## config.mk

```make
export PLATFORM = ihp-sg13g2
export DESIGN_NAME = alarm_controller
export DESIGN_NICKNAME = d
export VERILOG_FILES = /design/src/rtl/clock_pkg.sv /design/src/rtl/alarm_tone_gen.sv /design/src/rtl/alarm_controller.sv
export SDC_FILE = /design/constraint.sdc
export NUM_CORES = 1
export LEC_CHECK = 0
export ABC_AREA = 1
export BUFFER_PORTS_ARGS = -buffer_cell sg13g2_buf_2
export CORE_ASPECT_RATIO = 0.9
export CORE_MARGIN = 20
export CORE_UTILIZATION = 50
export DETAILED_ROUTE_END_ITERATION = 12
export PLACE_DENSITY = 0.75
export SYNTH_ARGS = -nofsm -noshare
export SYNTH_HDL_FRONTEND = slang
export SYNTH_SLANG_ARGS = --single-unit
```

## constraint.sdc

```tcl
create_clock -name clk -period 2.95 [get_ports clk]
set_input_delay 0.4425 -clock clk [delete_from_list [all_inputs] [get_ports clk]]
set_output_delay 0.4425 -clock clk [all_outputs]
set_load 0.02 [all_outputs]
```

## src/rtl/clock_pkg.sv

```systemverilog
// rtl/clock_pkg.sv - shared clock/alarm types, BCD limits and BCD increment helper
package clock_pkg;

  typedef enum logic [2:0] {
    ST_OFF,
    ST_ARMED,
    ST_EDIT_HH,
    ST_EDIT_MM,
    ST_RINGING,
    ST_SNOOZE
  } alm_state_e;

  localparam logic [7:0] BCD_HH_MAX = 8'h23;
  localparam logic [7:0] BCD_MM_MAX = 8'h59;

  // Values at or above max wrap to zero, so a corrupted field recovers to a legal BCD value.
  function automatic logic [7:0] bcd_inc_wrap(input logic [7:0] v, input logic [7:0] max);
    logic [7:0] r;
    if (v >= max)
      r = 8'h00;
    else if (v[3:0] >= 4'd9)
      r = {v[7:4] + 4'd1, 4'd0};
    else
      r = {v[7:4], v[3:0] + 4'd1};
    return r;
  endfunction

endpackage

```

## src/rtl/alarm_tone_gen.sv

```systemverilog
// rtl/alarm_tone_gen.sv - 50% square-wave buzzer carrier, divider held cleared while en=0
module alarm_tone_gen #(
  parameter int CLK_FREQ = 50_000_000,
  parameter int TONE_HZ  = 2000
) (
  input  logic clk,
  input  logic rst,
  input  logic en,
  output logic tone
);

  localparam int HALF = CLK_FREQ / (2 * TONE_HZ);
  localparam int CW   = (HALF > 1) ? $clog2(HALF) : 1;
  localparam logic [CW-1:0] HALF_LAST = CW'(HALF - 1);

  logic [CW-1:0] cnt;

  always_ff @(posedge clk) begin
    if (rst || !en) begin
      cnt  <= '0;
      tone <= 1'b0;
    end else if (cnt == HALF_LAST) begin
      cnt  <= '0;
      tone <= ~tone;
    end else begin
      cnt <= cnt + 1'b1;
    end
  end

endmodule

```

## src/rtl/alarm_controller.sv

```systemverilog
// rtl/alarm_controller.sv - HH:MM alarm with edit, arm, ring and auto-silence
// Optional snooze state enabled by defining ALARM_SNOOZE_EN.
module alarm_controller
  import clock_pkg::*;
#(
  parameter int CLK_FREQ   = 50_000_000,
  parameter int TONE_HZ    = 2000,
  parameter int RING_SECS  = 60,
  parameter int SNOOZE_MIN = 5
) (
  input  logic       clk,
  input  logic       rst,
  input  logic       clk_1hz_tick,
  input  logic [7:0] cur_hh,
  input  logic [7:0] cur_mm,
  input  logic [7:0] cur_ss,
  input  logic       set_en,
  input  logic       alm_set_p,
  input  logic       alm_sel_p,
  input  logic       alm_inc_p,
  input  logic       alm_on_p,
  input  logic       stop_p,
  output logic [7:0] alm_hh,
  output logic [7:0] alm_mm,
  output logic       alm_edit,
  output logic       alm_blink_sel,
  output logic       armed,
  output logic       ringing,
  output logic       snoozing,
  output logic       buzzer
);

  localparam int RW = $clog2(RING_SECS + 1);
  localparam logic [RW-1:0] RING_END = RW'(RING_SECS);

  alm_state_e    state, nxt_state;
  logic [7:0]    nxt_hh, nxt_mm;
  logic          saved_armed, nxt_saved;
  logic [RW-1:0] ring_cnt, nxt_ring;
  logic          match, match_q, tone;

`ifdef ALARM_SNOOZE_EN
  localparam int SW = $clog2(SNOOZE_MIN * 60 + 1);
  localparam logic [SW-1:0] SNZ_END = SW'(SNOOZE_MIN * 60);
  logic [SW-1:0] snz_cnt, nxt_snz;
`endif

  assign match = (cur_hh == alm_hh) && (cur_mm == alm_mm) && (cur_ss == 8'h00);

  always_comb begin
    nxt_state = state;
    nxt_hh    = alm_hh;
    nxt_mm    = alm_mm;
    nxt_saved = saved_armed;
    nxt_ring  = ring_cnt;
`ifdef ALARM_SNOOZE_EN
    nxt_snz   = snz_cnt;
`endif
    case (state)
      ST_OFF, ST_ARMED: begin
        if (alm_set_p) begin
          nxt_state = ST_EDIT_HH;
          nxt_saved = (state == ST_ARMED);
        end else if (alm_on_p) begin
          nxt_state = (state == ST_OFF) ? ST_ARMED : ST_OFF;
        end else if (state == ST_ARMED && match && !match_q && !set_en) begin
          nxt_state = ST_RINGING;
          nxt_ring  = '0;
        end
      end
      ST_EDIT_HH, ST_EDIT_MM: begin
        if (alm_set_p)
          nxt_state = saved_armed ? ST_ARMED : ST_OFF;
        else if (alm_sel_p)
          nxt_state = (state == ST_EDIT_HH) ? ST_EDIT_MM : ST_EDIT_HH;
        else if (alm_inc_p && state == ST_EDIT_HH)
          nxt_hh = bcd_inc_wrap(alm_hh, BCD_HH_MAX);
        else if (alm_inc_p)
          nxt_mm = bcd_inc_wrap(alm_mm, BCD_MM_MAX);
      end
      ST_RINGING: begin
        if (alm_on_p) begin
          nxt_state = ST_OFF;
          nxt_ring  = '0;
        end else if (stop_p) begin
          nxt_ring  = '0;
`ifdef ALARM_SNOOZE_EN
          nxt_state = ST_SNOOZE;
          nxt_snz   = '0;
`else
          nxt_state = ST_ARMED;
`endif
        end else if (ring_cnt >= RING_END) begin
          nxt_state = ST_ARMED;
          nxt_ring  = '0;
        end else if (clk_1hz_tick) begin
          nxt_ring = ring_cnt + 1'b1;
        end
      end
`ifdef ALARM_SNOOZE_EN
      ST_SNOOZE: begin
        if (alm_on_p) begin
          nxt_state = ST_OFF;
          nxt_snz   = '0;
        end else if (stop_p) begin
          nxt_state = ST_ARMED;
          nxt_snz   = '0;
        end else if (snz_cnt >= SNZ_END) begin
          nxt_state = ST_RINGING;
          nxt_ring  = '0;
          nxt_snz   = '0;
        end else if (clk_1hz_tick) begin
          nxt_snz = snz_cnt + 1'b1;
        end
      end
`endif
      default: nxt_state = ST_OFF;
    endcase
  end

  // Status outputs are decoded from the next state so they change on the same edge as state.
  always_ff @(posedge clk) begin
    if (rst) begin
      state         <= ST_OFF;
      alm_hh        <= 8'h00;
      alm_mm        <= 8'h00;
      saved_armed   <= 1'b0;
      ring_cnt      <= '0;
      match_q       <= 1'b0;
      alm_edit      <= 1'b0;
      alm_blink_sel <= 1'b0;
      armed         <= 1'b0;
      ringing       <= 1'b0;
    end else begin
      state         <= nxt_state;
      alm_hh        <= nxt_hh;
      alm_mm        <= nxt_mm;
      saved_armed   <= nxt_saved;
      ring_cnt      <= nxt_ring;
      match_q       <= match;
      alm_edit      <= (nxt_state == ST_EDIT_HH) || (nxt_state == ST_EDIT_MM);
      alm_blink_sel <= (nxt_state == ST_EDIT_MM);
      armed         <= (nxt_state == ST_ARMED) || (nxt_state == ST_RINGING) ||
                       (nxt_state == ST_SNOOZE);
      ringing       <= (nxt_state == ST_RINGING);
    end
  end

`ifdef ALARM_SNOOZE_EN
  always_ff @(posedge clk) begin
    if (rst) begin
      snz_cnt  <= '0;
      snoozing <= 1'b0;
    end else begin
      snz_cnt  <= nxt_snz;
      snoozing <= (nxt_state == ST_SNOOZE);
    end
  end
`else
  assign snoozing = 1'b0;
`endif

  alarm_tone_gen #(
    .CLK_FREQ (CLK_FREQ),
    .TONE_HZ  (TONE_HZ)
  ) u_tone (
    .clk  (clk),
    .rst  (rst),
    .en   (ringing),
    .tone (tone)
  );

  // Carrier only during even ring seconds.
  assign buzzer = ringing & tone & ~ring_cnt[0];

endmodule

```

==> results of run 1 <==
critical path, stage by stage (launching register included):
cell	delay, ps
dfrbpq_1	210
nand2_2	70
nor2b_2	90
nand2_2	70
nor2b_2	80
nand4_1	230
nor4_2	240
inv_2	70
nor2b_2	80
nor2_2	40
nor2_2	50
sequential cells by signal, summed over array words and instances, names as in the netlist:
name,flops
u_tone.cnt,14
alm_mm,7
alm_hh,6
ring_cnt,6
state,2
alm_blink_sel,1
armed,1
match_q,1
ringing,1
saved_armed,1
u_tone.tone,1
kinds of logic (layout without fill, tap and decap cells):
group / Yosys count / in the layout / share of synthesized area
XOR/XNOR: 13 / 13 / 0.0439
buffers and inverters: 52 / 115 / 0.0693
flip-flops: 41 / 41 / 0.467
AO/OA/AOI/OAI: 25 / 25 / 0.0545
other: 2 / 45 / 0.00338
AND/OR/NAND/NOR: 187 / 187 / 0.361
final timing paths:
| check | from | to | slack, ps | depth (start not counted) |
|---|---|---|---|---|
| hold reg to reg | u_tone.cnt[0] | u_tone.cnt[0] | 280 | 1 |
| setup / recovery | u_tone.cnt[0] | u_tone.cnt[13] | 1620 | 10 |
| setup reg to reg | u_tone.cnt[0] | u_tone.cnt[13] | 1620 | 10 |
| hold / removal | u_tone.cnt[0] | u_tone.cnt[0] | 280 | 1 |
layout by cell type (no fill, tap or decap):
master,Yosys,layout
nor2b_2,3,3
and3_1,2,2
buf_2,0,50
xnor2_1,5,5
xor2_1,8,8
tiehi,1,41
a21o_1,1,1
inv_1,44,51
nor2_1,65,65
and2_1,3,3
tielo,1,4
dfrbpq_1,41,41
o21ai_1,7,7
nand4_1,2,2
nand2b_1,11,11
nor2_2,2,2
nor3_1,28,28
buf_4,0,9
a22oi_1,2,2
inv_2,2,2
nand2_1,49,49
nor4_2,2,2
nand3_1,10,10
nor4_1,3,3
nand2_2,4,4
a21oi_1,15,15
buf_1,6,3
nor2b_1,3,3
area by class of cell:
cell class	instances	area, um2	area share
timing repair buffer	53	475	0.0913
sequential	41	2010	0.386
multi-input combinational	225	1980	0.379
clock inverter	7	38.1	0.00731
inverter	46	254	0.0488
clock buffer	9	131	0.0251
tie	45	327	0.0627
metal layers:
metal,GRT usage,up-vias,wire length (um)
Metal1,-,1198,-
Metal2,0.174,913,4390
Metal3,0.104,30,3400
Metal4,0,2,125
Metal5,0,-,33
power breakdown:
part           internal, mW  switching (mW)
Combinational        0.0240          0.0343
Clock                 0.119           0.131
Sequential            0.757         0.00298
Total                 0.900           0.168
==> results.json, run 1 <==
{
  "status": "completed",
  "htree_levels": 3,
  "setup_viol": 0,
  "clkTransAtPathRegs_ps": 40,
  "syn_area_um2": 4300,
  "worstSetupPathType": "reg -> reg",
  "power_density_nw_per_um2": 205,
  "ioPinCount": 55,
  "detail_route.iter0.violations": 80,
  "synth_seq_cells": 41,
  "tightest_slew_ps": 242,
  "synth_ff_type": "dfrbpq_1",
  "gp_congestion": 0.576,
  "cp.arrival_ps": 1450,
  "placed_area_um2": 5040,
  "max_freq_ghz": 0.749,
  "max-slew-margin-rel": 0.903,
  "finalMaxSlewViolations": 0,
  "fin_util": 0.643,
  "path_max_fanout": 4,
  "cts_root_buf": "buf_4",
  "grt_pass1_vias": 2208,
  "tns_ps": 0,
  "fin_skew_ps": 1.94,
  "min_path_type": "reg -> reg",
  "ir_drop_mv": 2.10,
  "ys_seq_area_frac": 0.467,
  "fin_crit_sh": 0.452,
  "finalNonFillerCells": 426,
  "synth.most_common_cell": "nor2_1",
  "fanout_violations": 0,
  "fp.coreArea_um2": 8100,
  "cp.required_ps": 3060,
  "total_power_mw": 1.07,
  "die_h_um": 128,
  "fill_cells": 443,
  "port_buffers": 50,
  "cts_buffer_depth": 2,
  "syn_inst": 320,
  "start_util": 0.530,
  "cts_setup_buffers": 0,
  "fin_ws_ps": 1620,
  "die_x_um": 138,
  "cts_tree": "built",
  "clk_latency_ps": 230,
  "ys_types": 26,
  "ys_warn_count": 1,
  "area_delta_synth_final_pct": 21.2,
  "cts_sinks": 41,
  "hold_viol": 0,
  "cts_hold_buf": 0,
  "routed_wirelength_mm": 7.95,
  "num_antenna_cells": 0,
  "synth_top_area_frac": 0.467,
  "vias": 2143,
  "end_kind": "flop",
  "drcViolationCount": 0,
  "p_leak_nw": 199,
  "drive_gt1_frac": 0.169,
  "grt_pass1_wl_mm": 13.0,
  "place_ws_ps": 1420,
  "timing.hold.ws_ps": 284,
  "ant_nets": 0,
  "tap_cells": 0,
  "cts_buffers": 9,
  "track_usage": 0.0670,
  "cts-resized-gates": 0,
  "period_minus_slack_ps": 1330,
  "dp_cells": 410,
  "viasPerCell": 5.03,
  "rows": 22,
  "first_pass_iters": 4,
  "layout.nets": 454,
  "max-cap-violations": 0,
  "rsz0062_at_grt": "false",
  "antenna_found_initial": 0,
  "syn_avg_cell_area_um2": 13.4,
  "synth_top_area_cell": "dfrbpq_1",
  "synth.top_cells.by_count": "65 x nor2_1, 49 x nand2_1, 44 x inv_1",
  "fin_area_um2": 5210,
  "start_kind": "flop",
  "wl_per_cell_um": 18.7,
  "dieArea_um2": 17600,
  "dpl.hpwl_mm": 6.61,
  "synth.area.top_cells": "dfrbpq_1 47%, nor2_1 11%, nand2_1 8.3%",
  "grt_remaining_overflow": 0,
  "grt_max_degree": 9
}
Note: power is estimated with default switching activity, not from simulation.
==> run 2, diff against run 1 <==
- CORE_UTILIZATION: 50 -> 49
- PLACE_DENSITY: 0.75 -> 0.77
- clock period: 2.95 -> 1.1 ns (I/O delays scaled with it)
==> run 2 against run 1 <==
Against the previous run: the run now ends with setup timing unresolved; critical endpoint is now ring_cnt[2]; clock-buffer cell count did not move; critical path type unchanged; fmax increased by 6.3%; critical path depth up 2; non-clock buffer count up 106; core utilization rose by 14 points; largest power group unchanged.
==> results.json, run 2 (synthesis gave the netlist of run 1 again) <==
{
  "status": "finished, violations left",
  "violations": "setup timing",
  "worstSetupPathType": "reg -> reg",
  "clk_latency_ps": 240,
  "antenna_found_initial": 0,
  "reg_top3": "u_tone.cnt (14), alm_mm (7)",
  "port_buffers": 50,
  "route.metal3.wl_mm": 4.00,
  "track_usage": 0.0743,
  "viasPerCell": 4.95,
  "tightest_slew_ps": 223,
  "layout.nets": 560,
  "wl_per_cell_um": 19.1,
  "cts_root_buf": "buf_4",
  "fanout_violations": 0,
  "cts_sinks": 41,
  "die_x_um": 139,
  "finalMaxSlewViolations": 0,
  "regMostFlops": "u_tone.cnt",
  "grt_remaining_overflow": 0,
  "area_delta_synth_final_pct": 49.8,
  "setup_viol": 16,
  "routed_wirelength_mm": 10.2,
  "wl_metal4_um": 362,
  "grt_pass1_vias": 2497,
  "fin_crit_sh": 1.14,
  "max-cap-violations": 0,
  "vias": 2635,
  "rows": 22,
  "fin_ws_ps": -156,
  "max-slew-margin-rel": 0.911,
  "cp.arrival_ps": 1380,
  "ioPinCount": 55,
  "fin_area_um2": 6440,
  "dpl.hpwl_mm": 7.04,
  "drcViolationCount": 0,
  "dp_cells": 472,
  "fin_skew_ps": 11.2,
  "final_cell_mix": "90 x buf_1, 64 x buf_2, 49 x nor2_1, 41 x tiehi, 36 x inv_1",
  "clkTransAtPathRegs_ps": 50,
  "tap_cells": 0,
  "gp_congestion": 0.549,
  "end_kind": "flop",
  "cts_buffer_depth": 2,
  "cts_tree": "built",
  "first_pass_iters": 4,
  "num_antenna_cells": 0,
  "drive_gt1_frac": 0.340,
  "hold_viol": 0,
  "r2r_slack_ps": -160,
  "die_h_um": 129,
  "fin_util": 0.786,
  "start_kind": "flop",
  "p_leak_nw": 144,
  "layout_commonest_cell": "buf_1",
  "start_util": 0.525,
  "ant_nets": 0,
  "min_path_type": "in -> reg",
  "grt_max_degree": 9,
  "dieArea_um2": 17900,
  "path_max_fanout": 6,
  "grt_pass1_wl_mm": 14.8,
  "cts_buffers": 9,
  "cts_hold_buf": 0,
  "period_minus_slack_ps": 1260,
  "tns_ps": -1480,
  "detail_route.iter0.violations": 132,
  "wl_metal2_mm": 5.77,
  "htree_levels": 3,
  "max_freq_ghz": 0.796,
  "ir_drop_mv": 4.65,
  "placed_area_um2": 5530,
  "place_ws_ps": -174,
  "fp.coreArea_um2": 8180,
  "power_density_nw_per_um2": 454,
  "cp.required_ps": 1220,
  "finalNonFillerCells": 532,
  "rsz0062_at_grt": "true",
  "largest_reg_flops": 14
}
## run 2: cell count changes in the layout (fill, tap and decap cells not counted), moves of 15 or more
cell / before / now
buf_1: 3 / 90
dfrbpq_1: 41 / 20
dfrbpq_2: 0 / 21
nor2_1: 65 / 49
nor2_2: 2 / 18
inv_1: 51 / 36
nand2_1: 49 / 34
nand2_2: 4 / 19
## run 2: through the flow
step / power [mW] / hold slack, ps
after floorplan: 2.16 / 247
after global placement: 2.23 / 254
after detailed placement: 2.24 / 257
after CTS: 2.92 / 159
after global routing: 3.01 / 176
final: 2.92 / 186
## run 2: critical path: stages (launching register included)
cell      delay, ps
dfrbpq_2        190
inv_1            60
nand2_1          50
nand2_2          70
nor2_2           80
nand2_1          70
nor2_2           70
nand3_1         130
nand2b_1         90
nand2_2         120
buf_1           110
nor2_1           70
nor3_1           50
## run 2: final timing paths
| check | startpoint | cells past startpoint | to |
|---|---|---|---|
| worst max-delay path | alm_hh[0] | 12 | ring_cnt[2] |
| worst min register to register | ring_cnt[5] | 2 | ring_cnt[5] |
| worst max register to register | alm_hh[0] | 12 | ring_cnt[2] |
| worst min-delay path | rst | 3 | u_tone.tone |
## run 2: power breakdown
group          switching (mW)  total (mW)  internal (mW)
Clock                   0.362       0.682          0.320
Sequential            0.00693        2.04           2.03
Combinational           0.116       0.199         0.0825
## run 2: layer usage
layer   global-route usage  part of all wire
Metal4                   0             0.036
Metal3               0.106              0.39
Metal5                   0            0.0020
Metal2               0.206              0.57
## run 2: layout make-up
| type | instances | area, um2 |
|---|---|---|
| multi-input cells | 225 | 2240 |
| flip-flops and latches | 41 | 2050 |
| fillers | 376 | 1750 |
| repair buffers | 159 | 1350 |
| tie cells | 45 | 327 |
| inverters | 46 | 299 |
| clock buffers | 9 | 131 |
| clock inverters | 7 | 38.1 |
## run 2: repair_timing
action                     CTS  global route
setup buffers               34            19
pin swaps                   13            28
gates resized for setup     25            72
setup endpoints to repair   24            38
==> run 3, diff against run 2 <==
- ABC_AREA: 1 -> default
==> run 3 against run 2 <==
Against the previous run: the flow still finishes with violations (setup timing); area after synthesis down 1.3%; register-to-register slack better by 70 ps; first-iteration DRC count down 42%; via count down 17%; fmax up 5.9%; sequential cell count unchanged; die area down 0.92%; largest cell class unchanged.
==> results.json, run 3 <==
{
  "wl_per_cell_um": 19.9,
  "drive_gt1_frac": 0.272,
  "die_x_um": 138,
  "grt_pass1_wl_mm": 13.1,
  "synth.top_cells.by_count": "41 x dfrbpq_1, 38 x nor2_1, 24 x xnor2_1",
  "start_kind": "flop",
  "p_sw_uw": 468,
  "grt_max_degree": 9,
  "syn_area_um2": 4240,
  "ioPinCount": 55,
  "fin_crit_sh": 1.08,
  "drcViolationCount": 0,
  "min_path_type": "in -> reg",
  "cts_tree": "built",
  "worstSetupPathType": "reg -> reg",
  "synth_top_area_cell": "dfrbpq_1",
  "cts_sinks": 41,
  "fp.coreArea_um2": 8100,
  "r2r_slack_ps": -90,
  "ant_nets": 0,
  "dieArea_um2": 17700,
  "intPower_mw": 2.44,
  "r2r.worst_path.cells": 8,
  "cp_cell_sequence": "xnor2_1, nand4_1, nor4_2, buf_2, a21oi_2, o21ai_1, buf_2, a21oi_1",
  "die_h_um": 128,
  "setup_viol": 9,
  "max-cap-violations": 0,
  "ys_warn_count": 1,
  "fin_util": 0.710,
  "dp_cells": 396,
  "wl_metal4_um": 115,
  "ys_seq_area_frac": 0.474,
  "synth_seq_cells": 41,
  "synth.most_common_cell": "dfrbpq_1",
  "cp.arrival_ps": 1290,
  "detail_route.iter0.violations": 77,
  "timing.hold.ws_ps": 202,
  "rsz0062_at_grt": "true",
  "first_pass_iters": 5,
  "syn_inst": 264,
  "antenna_found_initial": 0,
  "htree_levels": 3,
  "routed_wirelength_mm": 8.54,
  "final_cell_mix": "62 x buf_2, 51 x buf_1, 41 x tiehi, 32 x nor2_1, 24 x xnor2_1",
  "layout.nets": 458,
  "p_clk_frac": 0.232,
  "power_frac_comb": 0.065,
  "synth_ff_type": "dfrbpq_1",
  "cp.required_ps": 1210,
  "track_usage": 0.0664,
  "place_ws_ps": -236,
  "cts_root_buf": "buf_4",
  "start_util": 0.523,
  "tns_ps": -580,
  "synth_top_area_frac": 0.474,
  "power_frac_seq": 0.703,
  "grt_remaining_overflow": 0,
  "path_common_cell": "buf_2",
  "finalMaxSlewViolations": 0,
  "crit_slowest_cell": "dfrbpq_2",
  "cts_buffer_depth": 2,
  "r2r_start": "alm_mm[2]",
  "gp_congestion": 0.618,
  "max-slew-margin-rel": 0.917,
  "status": "finished, violations left",
  "period_minus_slack_ps": 1190,
  "swShare": 0.161,
  "p_leak_nw": 174,
  "area_delta_synth_final_pct": 35.6,
  "ir_drop_mv": 5.48,
  "fin_skew_ps": 5.66,
  "clk_latency_ps": 230,
  "fanout_violations": 0,
  "whs_path_depth": 3,
  "end_kind": "flop",
  "layout_commonest_cell": "buf_2",
  "wl_metal2_mm": 4.56,
  "cpPeakStageDelay_ps": 190,
  "regMostFlops": "u_tone.cnt",
  "fill_cells": 390,
  "reg_top3": "u_tone.cnt (14), alm_mm (7)",
  "grt_pass1_vias": 2173,
  "port_buffers": 50,
  "dpl.hpwl_mm": 6.71,
  "fin_ws_ps": -85.8,
  "syn_avg_cell_area_um2": 16.1,
  "tap_cells": 0,
  "path_max_fanout": 4,
  "finalNonFillerCells": 430,
  "clkTransAtPathRegs_ps": 40,
  "num_antenna_cells": 0,
  "ys_types": 29,
  "synth.area.top_cells": "dfrbpq_1 47%, xnor2_1 8.2%, nor2_1 6.5%",
  "min_to": "alm_blink_sel",
  "cts_hold_buf": 0,
  "r2r_end": "ring_cnt[3]",
  "top_layer": "Metal4",
  "viasPerCell": 5.09,
  "route.metal3.wl_mm": 3.87,
  "largest_reg_flops": 14,
  "violations": "setup timing",
  "tightest_slew_ps": 209,
  "power_density_nw_per_um2": 505,
  "holdCritStartpoint": "alm_sel_p",
  "rows": 22,
  "cts_buffers": 9,
  "hold_viol": 0,
  "max_freq_ghz": 0.843,
  "worstSetupStartpoint": "alm_mm[2]",
  "vias": 2188
}
run 3: critical path, delay by kind of cell (launching register included):
family	cells	cell delay, ps
compound gates	3	230
simple gates	2	310
flops	1	190
xor+xnor	1	90
buf+inv	2	230
run 3: worst max-delay path by stage:
stage	to	slack [ps]	cells past startpoint
final	ring_cnt[3]	-90	8
after global routing	ring_cnt[3]	-200	8
after CTS	ring_cnt[3]	-90	8
after detailed placement	ring_cnt[3]	-240	8
after global placement	ring_cnt[3]	-180	8
after floorplan	ring_cnt[3]	-80	6
run 3: repair_timing:
action	4_1_cts	5_1_grt
pin swaps	11	16
endpoints found under the setup margin	16	38
setup buffers	4	14
gates resized for setup	9	24
gates cloned	0	0
endpoints found under the hold margin	0	0
run 3: cells by family (layout without fill, tap and decap cells):
logic type | after synthesis | count (layout) | share of synthesized area
buffers and inverters | 20 | 143 | 0.0338
xor gates and xnor gates | 37 | 37 | 0.127
other | 2 | 45 | 0.00342
and+or+nand+nor | 129 | 129 | 0.278
DFF | 41 | 41 | 0.474
muxes | 1 | 1 | 0.00428
AOI/OAI and AO/OA | 34 | 34 | 0.0800
run 3: layout make-up:
cell class	instances	area [um2]	area share
timing repair buffer	116	994	0.173
tie	45	327	0.0568
multi-input combinational	201	2160	0.375
clock buffer	9	131	0.0227
clock inverter	7	38.1	0.00663
inverter	11	59.9	0.0104
sequential	41	2040	0.355
run 3: power groups by stage:
| stage | logic, mW | registers [mW] | clock network [mW] |
|---|---|---|---|
| after detailed placement | 0.173 | 2.07 | 0 |
| final | 0.189 | 2.04 | 0.674 |
| after CTS | 0.179 | 2.04 | 0.686 |
| after floorplan | 0.0990 | 2.07 | 0 |
| after global placement | 0.169 | 2.06 | 0 |
| after global routing | 0.208 | 2.04 | 0.753 |
run 3: routing by layer:
metal	global-route usage	vias to the layer above
Metal5	0	-
Metal4	0	0
Metal3	0.110	33
Metal2	0.163	951
Metal1	-	1204
run 3: through the flow:
| stage | power [mW] | cell area [um2] |
|---|---|---|
| after global placement | 2.23 | 5330 |
| after detailed placement | 2.24 | 5330 |
| final | 2.90 | 5750 |
| after global routing | 3.00 | 5750 |
| after floorplan | 2.17 | 4590 |
| after CTS | 2.90 | 5560 |
